===== config.mk =====
export PLATFORM = asap7
export DESIGN_NAME = key_conditioner
export DESIGN_NICKNAME = d
export VERILOG_FILES = /design/src/rtl/key_pkg.sv /design/src/rtl/key_debounce.sv /design/src/rtl/key_conditioner.sv
export SDC_FILE = /design/constraint.sdc
export NUM_CORES = 1
export LEC_CHECK = 0
export ABC_AREA = 1
export BUFFER_PORTS_ARGS = -buffer_cell BUFx4_ASAP7_75t_R
export CAP_MARGIN = 20
export CORE_ASPECT_RATIO = 1.1
export CORE_MARGIN = 3
export CORE_UTILIZATION = 40
export CORNER = BC
export CTS_BUF_LIST = BUFx4_ASAP7_75t_R BUFx8_ASAP7_75t_R BUFx16f_ASAP7_75t_R
export CTS_CLUSTER_DIAMETER = 40
export DETAILED_ROUTE_END_ITERATION = 8
export GPL_TIMING_DRIVEN = 0
export PLACE_DENSITY = 0.67
export RECOVER_POWER = 25
export SYNTH_ARGS = -nofsm -noshare
export SYNTH_HDL_FRONTEND = slang
export SYNTH_HIERARCHICAL = 1
export SYNTH_MINIMUM_KEEP_SIZE = 0
export SYNTH_SLANG_ARGS = --single-unit
export TNS_END_PERCENT = 1

===== constraint.sdc =====
# times in ps, capacitances in fF
create_clock -name clk -period 420 [get_ports clk]
set_clock_uncertainty 10 [all_clocks]
set_input_delay 21 -clock clk [delete_from_list [all_inputs] [get_ports clk]]
set_output_delay 21 -clock clk [all_outputs]
set_load 5 [all_outputs]

===== src/rtl/key_pkg.sv =====
// Shared types, default timing constants and a counter-width helper for the
// pushbutton conditioner.
package key_pkg;

   typedef enum logic {
      HOLD,
      RUN
   } seq_state_e;

   localparam int DEFAULT_DEBOUNCE      = 120000;
   localparam int DEFAULT_POR           = 16;
   localparam int DEFAULT_REPEAT_DELAY  = 12000000;
   localparam int DEFAULT_REPEAT_PERIOD = 2400000;

   // Bits needed to count 0..cycles-1, never less than one bit.
   function automatic int cnt_width(input int cycles);
      int w;
      w = 1;
      while ((1 << w) < cycles) w++;
      return w;
   endfunction

endpackage


===== src/rtl/key_debounce.sv =====
// One pushbutton channel: two-flop synchroniser, debounce counter, press/release
// pulses and, when KEY_REPEAT_EN is defined, auto-repeat of the press pulse.
module key_debounce
   import key_pkg::*;
#(
   parameter int DEBOUNCE_CYCLES = DEFAULT_DEBOUNCE,
   parameter int REPEAT_DELAY    = DEFAULT_REPEAT_DELAY,
   parameter int REPEAT_PERIOD   = DEFAULT_REPEAT_PERIOD,
   parameter bit REPEAT_ALLOW    = 1'b1
) (
   input  logic clk,
   input  logic reset_n,
   input  logic key_n,
   output logic key_down,
   output logic key_press,
   output logic key_release,
   output logic down_next
);

   localparam int CNT_W = cnt_width(DEBOUNCE_CYCLES);
   localparam logic [CNT_W-1:0] CNT_LAST = CNT_W'(DEBOUNCE_CYCLES - 1);

   logic             sync1_q, sync2_q;
   logic             stable_q, stable_d;
   logic [CNT_W-1:0] cnt_q, cnt_d;
   logic             down_q, down_d;
   logic             press_q, press_d;
   logic             release_q, release_d;
   logic             rpt_pulse;

   // A differing input must survive DEBOUNCE_CYCLES samples in a row; any
   // sample matching the stable value restarts the count.
   always_comb begin
      stable_d = stable_q;
      cnt_d    = '0;
      if (sync2_q != stable_q) begin
         if (cnt_q == CNT_LAST) begin
            stable_d = sync2_q;
         end else begin
            cnt_d = cnt_q + 1'b1;
         end
      end
      down_d    = ~stable_d;
      press_d   = (stable_q & ~stable_d) | rpt_pulse;
      release_d = ~stable_q & stable_d;
   end

`ifdef KEY_REPEAT_EN
   localparam int RPT_W = cnt_width(REPEAT_DELAY);
   localparam logic [RPT_W-1:0] RPT_LAST   = RPT_W'(REPEAT_DELAY - 1);
   localparam logic [RPT_W-1:0] RPT_RELOAD = RPT_W'(REPEAT_DELAY - REPEAT_PERIOD);

   logic [RPT_W-1:0] rpt_q, rpt_d;

   // Reloading to DELAY-PERIOD makes later pulses land every REPEAT_PERIOD.
   always_comb begin
      rpt_d     = '0;
      rpt_pulse = 1'b0;
      if (REPEAT_ALLOW && !stable_q && !stable_d) begin
         if (rpt_q == RPT_LAST) begin
            rpt_pulse = 1'b1;
            rpt_d     = RPT_RELOAD;
         end else begin
            rpt_d = rpt_q + 1'b1;
         end
      end
   end

   always_ff @(posedge clk or negedge reset_n) begin
      if (!reset_n) begin
         rpt_q <= '0;
      end else begin
         rpt_q <= rpt_d;
      end
   end
`else
   assign rpt_pulse = 1'b0;
`endif

   always_ff @(posedge clk or negedge reset_n) begin
      if (!reset_n) begin
         sync1_q   <= 1'b1;
         sync2_q   <= 1'b1;
         stable_q  <= 1'b1;
         cnt_q     <= '0;
         down_q    <= 1'b0;
         press_q   <= 1'b0;
         release_q <= 1'b0;
      end else begin
         sync1_q   <= key_n;
         sync2_q   <= sync1_q;
         stable_q  <= stable_d;
         cnt_q     <= cnt_d;
         down_q    <= down_d;
         press_q   <= press_d;
         release_q <= release_d;
      end
   end

   assign key_down    = down_q;
   assign key_press   = press_q;
   assign key_release = release_q;
   assign down_next   = down_d;

endmodule


===== src/rtl/key_conditioner.sv =====
// Debounced front-end for NUM_KEYS active-low pushbuttons plus a stretched system
// reset from reset_n and key RST_KEY. Define KEY_REPEAT_EN for press auto-repeat.
module key_conditioner
   import key_pkg::*;
#(
   parameter int NUM_KEYS        = 4,
   parameter int DEBOUNCE_CYCLES = DEFAULT_DEBOUNCE,
   parameter int RST_KEY         = 0,
   parameter int POR_CYCLES      = DEFAULT_POR,
   parameter int REPEAT_DELAY    = DEFAULT_REPEAT_DELAY,
   parameter int REPEAT_PERIOD   = DEFAULT_REPEAT_PERIOD
) (
   input  logic                clk,
   input  logic                reset_n,
   input  logic [NUM_KEYS-1:0] key_n,
   output logic [NUM_KEYS-1:0] key_down,
   output logic [NUM_KEYS-1:0] key_press,
   output logic [NUM_KEYS-1:0] key_release,
   output logic                sys_reset_n
);

   localparam int POR_W = cnt_width(POR_CYCLES);
   localparam logic [POR_W-1:0] POR_LAST = POR_W'(POR_CYCLES - 1);

   logic [NUM_KEYS-1:0] down_next;
   logic                rst_key_active;
   logic                rst_key_rise;
   seq_state_e          state_q;
   logic [POR_W-1:0]    por_q;
   logic                sys_reset_n_q;

   for (genvar i = 0; i < NUM_KEYS; i++) begin : g_key
      key_debounce #(
         .DEBOUNCE_CYCLES(DEBOUNCE_CYCLES),
         .REPEAT_DELAY   (REPEAT_DELAY),
         .REPEAT_PERIOD  (REPEAT_PERIOD),
         .REPEAT_ALLOW   (i != RST_KEY)
      ) u_debounce (
         .clk        (clk),
         .reset_n    (reset_n),
         .key_n      (key_n[i]),
         .key_down   (key_down[i]),
         .key_press  (key_press[i]),
         .key_release(key_release[i]),
         .down_next  (down_next[i])
      );
   end

   // Using the next debounced level lets sys_reset_n drop in the same cycle the
   // reset key's key_down rises; the stretch counts from the cycle it falls.
   if (RST_KEY < NUM_KEYS) begin : g_rst_key
      assign rst_key_active = down_next[RST_KEY] | key_down[RST_KEY];
      assign rst_key_rise   = down_next[RST_KEY];
   end else begin : g_no_rst_key
      assign rst_key_active = 1'b0;
      assign rst_key_rise   = 1'b0;
   end

   always_ff @(posedge clk or negedge reset_n) begin
      if (!reset_n) begin
         state_q       <= HOLD;
         por_q         <= '0;
         sys_reset_n_q <= 1'b0;
      end else begin
         case (state_q)
            HOLD: begin
               if (rst_key_active) begin
                  por_q <= '0;
               end else if (por_q == POR_LAST) begin
                  state_q       <= RUN;
                  por_q         <= '0;
                  sys_reset_n_q <= 1'b1;
               end else begin
                  por_q <= por_q + 1'b1;
               end
            end
            RUN: begin
               if (rst_key_rise) begin
                  state_q       <= HOLD;
                  por_q         <= '0;
                  sys_reset_n_q <= 1'b0;
               end
            end
         endcase
      end
   end

   assign sys_reset_n = sys_reset_n_q;

endmodule


# == After elaboration in Yosys (flattened, before gate mapping) ==
# Index checks and enable logic that the tools add are counted.
# totals
register_bits,98
in_bits,6
out_inout_bits,13
word_cells,95
# classes
addsub,5
n_eq_ne,12
n_mux,28
n_bitwise,18
n_reduce_logical,1
# op_table
operator,n
$mux W17,8
$add A17 B1 Y17 const B,4
$eq A17 B17 Y1 const B,4
$mux W1,14
$mux W4,3
$not A1 Y1,9
$and A1 B1 Y1,8
$pmux W4 S2,1
$ne A2 B2 Y1 const B,3
$add A4 B1 Y4 const B,1
$eq A4 B4 Y1 const B,1
$ne A1 B1 Y1,4
$pmux W1 S2,2
$reduce_and A3 Y1,1
$or A1 B1 Y1,1

# == Logic depth before layout (Yosys ltp) ==
# Gate-level depths: netlist (run 1).
# depth
depth_word,7
ltp_mapped,12
depth_no_buf,11

# == Modules after synthesis ==
# The synthesis (run 1) kept the hierarchy.
# modules_own_cells
module,instances,cells_each,area_per_inst_um2,seq_area_each_um2
key_debounce,4,161,21.724,8.719
key_conditioner,1,35,5.205,2.274

# == Worst setup path before layout (run 1) ==
# Ideal clock, no wire load.
# synth_timing
kind,register -> register
start,register g_key[0].u_debounce.cnt_q[14]
end,register por_q[0]
setup_time_ps,5.4
arrival_time_ps,202.2
required_ps,404.6
path_slack_ps,202.4
stages_incl_launch_ff,11
path_buffers,0
synth_period_minus_slack_ps,217.6
path_cell_list,DFFASRHQNx1 -> NOR2x1 -> NAND2x1 -> NOR2x1 -> NAND2x1 -> OAI21x1 -> NAND2x1 -> NOR2x2 -> INVx3 -> NOR2x1 -> AO21x2
# synth_via
elab_chain_cells,7
elab_cells_between_ends,8
classes_between,eq/ne: 2; mux: 4; bitwise: 2
# synth_lines
item,line,rtl
from (decl),key_debounce.sv:25,"logic [CNT_W-1:0] cnt_q, cnt_d;"
from (signal assigned),key_debounce.sv:93,cnt_q <= cnt_d;
$eq A17 B17 Y1,key_debounce.sv:37,if (cnt_q == CNT_LAST) begin
$mux W1,key_debounce.sv:37,
$mux W1,key_debounce.sv:36,if (sync2_q != stable_q) begin
$not A1 Y1,key_debounce.sv:43,down_d = ~stable_d;
via down_next[0],key_conditioner.sv:25,logic [NUM_KEYS-1:0] down_next;
$or A1 B1 Y1,key_conditioner.sv:52,assign rst_key_active = down_next[RST_KEY] | key_down[RST_KEY];
$mux W4,key_conditioner.sv:67,if (rst_key_active) begin
$pmux W4 S2,key_conditioner.sv:65,case (state_q)
to (signal assigned),key_conditioner.sv:74,por_q <= por_q + 1'b1;
to (decl),key_conditioner.sv:29,logic [POR_W-1:0] por_q;
# The timed path passes the listed nets, and every way through them passes these cells.
# A chain may end at the register's enable or synchronous reset.

# == Worst setup path after layout (run 1) ==
# Ends and elaborated chain as after synthesis.

==> impl_metrics.toml, run 1 <==
[placed_design]
dpl.hpwl_um = 1020
dpl.cell_count = 906
post_dp_cell_area_um2 = 101
gp_congestion = 0.528
port_buffers = 18
dp_slack_ps = 188

[clocking]
post_cts_resized = 0
ctsHtreeMaxLevel = 3
cts_sinks = 98
clk_pin_slew_ps = 22
cts_tree = "done"
cts_setup_buffers = 0
cts_buffer_depth = 2
clk_latency_ps = 50
cts_root_buf = "BUFx4"
cts_inserted_buffers = 9

[yosys]
ys_types = 28
synth-compound-area-share_pct = 7.16
synth-seq-area-share_pct = 40.3
yosys.area_share.adder_pct = 0
ys_seq_elements = 98
syn_inst = 679
synth-xor-area-share_pct = 2.26
yosys_warnings = 36
yosys.area_share.simple_pct = 42.9
avgSynthCellArea_um2 = 0.136
synth_comb_area_leader = "simple AND/OR/NAND/NOR gates"
synth_area_um2 = 92.1

[power_and_ir_drop]
ir_drop_mv = 1.47
power.density_nw_per_um2 = 4340
power_leakage_nw = 49.4

[floorplanning]
dieHeight_um = 21.9
coreArea_um2 = 226
num_rows = 58
start_util_pct = 40.8
io-pin-count = 19
die_w_um = 20.5
die_area_um2 = 449

[final_layout]
final_common_cell = "NOR2x1"
nets = 824
instances_no_fill = 939
design_area_um2 = 104
final_cell_mix = "NOR2x1, NAND2x1, INVx1, DFFASRHQNx1, TIEHIx1"
areaGrowthSynthToFinish_pct = 13.1
drive_gt1_share_pct = 20.5
num_antenna_cells = 0

[drt]
dr.pass1.iters = 4
m4_length_um = 57
vias = 5418
wire_per_inst_um = 1.47
vias_per_cell = 5.77
m2_length_um = 582
wl_m3_um = 709
totalWireLength_um = 1380
drt-initial-drc-count = 86
ant_nets = 0
drc = 0

[outcome]
violations = "max-capacitance violations, max-slew violations"
status = "finished with violations"

[setup_path]
cpLargestDelayFamily = "simple AND/OR/NAND/NOR gates"
endpoint_kind = "flip-flop"
path_cells = "NOR2x1 > NAND2x1 > NOR2x1 > NAND2x1 > OAI21x1 > NAND2x1 > NOR2x2 > INVx3 > NOR2x1 > AO21x2"
r2r_setup_slack_ps = 186
slowest_delay_ps = 54
critPathKind = "flip-flop to flip-flop"
crit_buf_inv = 1
cp_max_fo = 4
slowest_stage = "DFFASRHQNx1"
worst_setup_path_start_kind = "flip-flop"
worstPathRequired_ps = 457
crit_arrival_ps = 271

[global_route]
grt_pass1_vias = 5175
grt_max_degree = 99
grt-ovfl-total = 0
grt_first_pass_wirelength_um = 2350
track_usage_pct = 3.90

[timing]
setup_violations = 0
drv_slew = 99
worstMarginPinSlew_ps = 360
slew_headroom_pct = -12.5
hold_viol = 0
rsz0062_at_grt = "no"
setup_tns_ps = 0
whs_ps = 10.3
fin_crit_ps = 234
finalCritPeriodShare_pct = 55.8
layout_setup_ws_ps = 186
max_freq_mhz = 4270

[run]
maxCapViolations = 1

[hold_path]
min_path_type = "input pin to flip-flop"
==> synthesized netlist by cell type <==
master | instances | area (µm²)
NOR2x1 | 127 | 11.1
NAND2x1 | 120 | 10.5
INVx1 | 104 | 4.55
DFFASRHQNx1 | 98 | 37.1
OAI21x1 | 41 | 4.78
AND3x1 | 24 | 2.10
NAND2x2 | 21 | 3.06
NAND3x1 | 20 | 3.21
NOR2x2 | 18 | 2.62
AND2x2 | 17 | 1.49
AOI21x1 | 13 | 1.52
BUFx3 | 12 | 1.05
XOR2x2 | 9 | 1.44
NOR3x1 | 8 | 1.28
INVx2 | 5 | 0.292
TIEHIx1 | 5 | 0.219
AND2x4 | 4 | 0.583
AND3x4 | 4 | 0.816
AND4x2 | 4 | 0.467
BUFx6f | 4 | 0.583
NAND3x2 | 4 | 1.17
OR2x2 | 4 | 0.350
OR4x2 | 4 | 0.467
XNOR2x2 | 4 | 0.642
AO21x2 | 2 | 0.204
AO21x1 | 1 | 0.0875
INVx3 | 1 | 0.0729
NOR3x2 | 1 | 0.292
==> sequential cells by signal (all words and copies together), names as in the netlist <==
signal	flops
g_key.u_debounce/cnt_q	68
g_key.u_debounce/key_down	4
g_key.u_debounce/key_press	4
g_key.u_debounce/key_release	4
g_key.u_debounce/stable_q	4
g_key.u_debounce/sync1_q	4
g_key.u_debounce/sync2_q	4
por_q	4
state_q	1
sys_reset_n	1
==> worst min-delay path, delay by kind of cell <==
family	cells	cell delay (ps)
buffers and inverters	5	63
==> path summary, 6_finish.rpt <==
| kind | to | start | cells after the start |
|---|---|---|---|
| min in group asynchronous | g_key[1].u_debounce/cnt_q[10] | reset_n | 2 |
| worst min register to register | g_key[1].u_debounce/sync2_q | g_key[1].u_debounce/sync1_q | 1 |
| worst max register to register | por_q[0] | g_key[0].u_debounce/cnt_q[14] | 10 |
| max in group asynchronous | g_key[0].u_debounce/stable_q | reset_n | 2 |
| worst min-delay path | g_key[3].u_debounce/sync1_q | key_n[3] | 5 |
| worst max-delay path | por_q[0] | g_key[0].u_debounce/cnt_q[14] | 10 |
==> cell type report <==
class / count / area [µm²]
Tap cell: 116 / 3.38
Tie cell: 98 / 4.29
Multi-Input combinational cell: 450 / 48.2
Inverter: 110 / 4.91
Clock buffer: 12 / 1.22
Sequential cell: 98 / 37.1
Timing Repair Buffer: 35 / 3.05
Fill cell: 1189 / 122
Buffer: 16 / 1.63
Clock inverter: 4 / 0.335
==> routing by layer <==
metal,up-vias,part of all wire [%],GRT usage (%)
M2,3058,42,8.69
M5,0,2.0,0.996
M6,0,0,0
M1,2218,-,-
M7,-,0,0
M4,29,4.1,1.04
M3,113,51,8.13
==> what timing repair did <==
action,in CTS,in global routing
setup endpoints to repair,0,0
endpoints found under the hold margin,4,2
hold buffers,16,1
==> logic make-up after synthesis <==
group	after synthesis
AND/OR/NAND/NOR	380
flip-flops	98
AO/OA/AOI/OAI	57
other	5
buffers and inverters	126
XOR/XNOR	13
==> power breakdown <==
group          leakage (nW)  internal [mW]  switching, mW
clock network          1.16         0.0743          0.122
logic                  38.1        0.00999         0.0296
registers              10.1          0.211        0.00556
total                  49.4          0.295          0.157
==> stage by stage <==
step | total power [mW] | util (%)
6_report | 0.452 | 46.1
5_1_grt | 0.470 | 46.1
4_1_cts | 0.457 | 46.1
3_5_place_dp | 0.259 | 44.9
3_3_place_gp | 0.259 | 44.9
2_1_floorplan | 0.248 | -
No activity file was read; power rests on OpenSTA's default activity.
==> run 2: changes to the inputs <==
==> constraint.sdc (replaced) <==
# times in ps, capacitances in fF
create_clock -name clk -period 230 [get_ports clk]
set_clock_uncertainty 10 [all_clocks]
set_input_delay 11.5 -clock clk [delete_from_list [all_inputs] [get_ports clk]]
set_output_delay 11.5 -clock clk [all_outputs]
set_load 5 [all_outputs]
==> run 2 against run 1 <==
The run still ends with max-capacitance violations, max-slew violations unresolved. Via count barely moved. Clock-buffer cell count did not move. Critical endpoint unchanged. Critical path type unchanged. Largest power group unchanged. First-iteration DRC count fell by 10%. Combinational power rose by 85%. Sequential share of layout area fell by 0.17 points. Hold slack got worse by 6.7 ps.
==> impl_metrics.toml, run 2 (same netlist as run 1, synthesis figures left out) <==
[final_layout]
num_antenna_cells = 0
design_area_um2 = 105
nets = 829
drive_gt1_share_pct = 21.3
final_cell_mix = "NOR2x1, NAND2x1, INVx1, DFFASRHQNx1, TIEHIx1"
largest-register = "g_key.u_debounce/cnt_q"
multi_input_area_um2 = 48.3
areaGrowthSynthToFinish_pct = 13.6
regArea_um2 = 37.1
fillers = 1189
final_common_cell = "NOR2x1"
instances_no_fill = 944
largest_reg_flops = 68

[clocking]
cts_inserted_buffers = 9
ctsHtreeMaxLevel = 3
clk_latency_ps = 51
cts_tree = "done"
cts_sinks = 98
cts_buffer_depth = 2
clk_pin_slew_ps = 22
cts_root_buf = "BUFx4"

[timing]
max_freq_mhz = 4540
worstMarginPinSlew_ps = 360
fin_crit_ps = 220
hold_viol = 0
slew_headroom_pct = -12.4
drv_slew = 99
rsz0062_at_grt = "no"
finalCritPeriodShare_pct = 95.8
setup_violations = 0

[outcome]
status = "finished with violations"
violations = "max-capacitance violations, max-slew violations"

[drt]
drc = 0
dr.pass1.iters = 3
m2_length_um = 581
m4_length_um = 60
vias_per_cell = 5.74
wire_per_inst_um = 1.46
totalWireLength_um = 1380
vias = 5414
drt-initial-drc-count = 77
ant_nets = 0
routed.top_layer = "M5"
wl_m3_um = 711

[placed_design]
gp_congestion = 0.528
port_buffers = 18
dpl.hpwl_um = 1020
post_dp_cell_area_um2 = 101
dpl.cell_count = 906

[floorplanning]
io-pin-count = 19
dieHeight_um = 21.9
die_w_um = 20.5
coreArea_um2 = 226
start_util_pct = 40.8
die_area_um2 = 449
num_rows = 58

[power_and_ir_drop]
p_seq_share_pct = 47.7
combPwrFrac_pct = 8.9
intPower_uw = 539
power_leakage_nw = 49.9
power.switching_uw = 288
power.density_nw_per_um2 = 7900
switching_share_pct = 34.8
ir_drop_mv = 2.69
p_clk_share_pct = 43.4

[hold_path]
min_path_type = "input pin to flip-flop"

[setup_path]
slowest_stage = "DFFASRHQNx1"
endpoint_kind = "flip-flop"
slowest_delay_ps = 58
path_cells = "NOR2x2 > NAND2x1 > NOR2x1 > NAND2x1 > OAI21x1 > NAND2x2 > NOR2x2 > INVx3 > NOR2x1 > AO21x2"
crit_arrival_ps = 257
critPathKind = "flip-flop to flip-flop"
worstPathRequired_ps = 267
cp_max_fo = 4
worst_setup_path_start_kind = "flip-flop"

[global_route]
grt_max_degree = 99
grt_first_pass_wirelength_um = 2360
track_usage_pct = 3.92
grt-ovfl-total = 0
grt_pass1_vias = 5209

[run]
maxCapViolations = 1
[run 2: cell count changes in the layout (fill, tap and decap cells not counted)]
cell,change
BUFx3,+2
NOR2x2,+1
BUFx2,+3
NOR2x1,-1
NAND2x1,-1
NAND2x2,+1
[run 2: path summary, 6_finish.rpt]
kind	start	end	slack, ps	depth (start not counted)
hold reg to reg	g_key[1].u_debounce/sync1_q	g_key[1].u_debounce/sync2_q	20	1
min in group asynchronous	reset_n	g_key[1].u_debounce/cnt_q[10]	35	2
setup reg to reg	g_key[0].u_debounce/cnt_q[14]	por_q[0]	10	10
max in group asynchronous	reset_n	g_key[0].u_debounce/stable_q	48	2
hold / removal	key_n[2]	g_key[2].u_debounce/sync1_q	4	5
setup / recovery	g_key[0].u_debounce/cnt_q[14]	por_q[0]	10	10
[run 2: power groups by stage]
stage | combinational (mW) | clock (mW) | sequential [mW]
floorplan | 0.0464 | 0 | 0.406
global placement | 0.0661 | 0 | 0.407
detailed placement | 0.0665 | 0 | 0.407
CTS | 0.0739 | 0.368 | 0.394
global route | 0.0792 | 0.385 | 0.395
finish | 0.0734 | 0.359 | 0.395
[run 2: what timing repair did]
item,CTS,global route
setup endpoints to repair,2,0
resized for setup,2,0
hold buffers,20,0
hold endpoints to repair,70,0
setup buffers,2,0
[run 2: worst max-delay path, delay by kind of cell, from the launching register on]
kind	cells	cell delay, ps
flip-flops	1	58
AND/OR/NAND/NOR	7	107
buffers and inverters	1	11
AO/OA/AOI/OAI	2	30
[run 2: layer usage]
metal | global-route usage [%] | up-vias
M6 | 0 | 0
M3 | 8.17 | 113
M7 | 0 | -
M4 | 1.04 | 29
M2 | 8.71 | 3044
M5 | 1.00 | 0
M1 | - | 2228
[run 2: final cells by class]
| class | instances | share of cell area (%) |
|---|---|---|
| buffer | 16 | 1.56 |
| clock buffer | 12 | 1.17 |
| clock inverter | 4 | 0.320 |
| inverter | 110 | 4.69 |
| multi-input combinational | 450 | 46.1 |
| sequential | 98 | 35.5 |
| tap | 116 | 3.23 |
| tie | 98 | 4.10 |
| timing repair buffer | 40 | 3.29 |
[run 2: through the flow]
step | hold slack, ps | utilization [%] | power (mW) | setup WS [ps] | TNS (ps)
after floorplan | -24.3 | - | 0.452 | 12.4 | 0
after global placement | 7.83 | 44.9 | 0.473 | -2.36 | -3.98
after detailed placement | 7.85 | 44.9 | 0.474 | -1.68 | -3.23
after CTS | 0.0592 | 46.4 | 0.837 | 8.09 | 0
after global routing | 0.396 | 46.4 | 0.860 | 1.87 | 0
final | 3.62 | 46.4 | 0.827 | 9.64 | 0
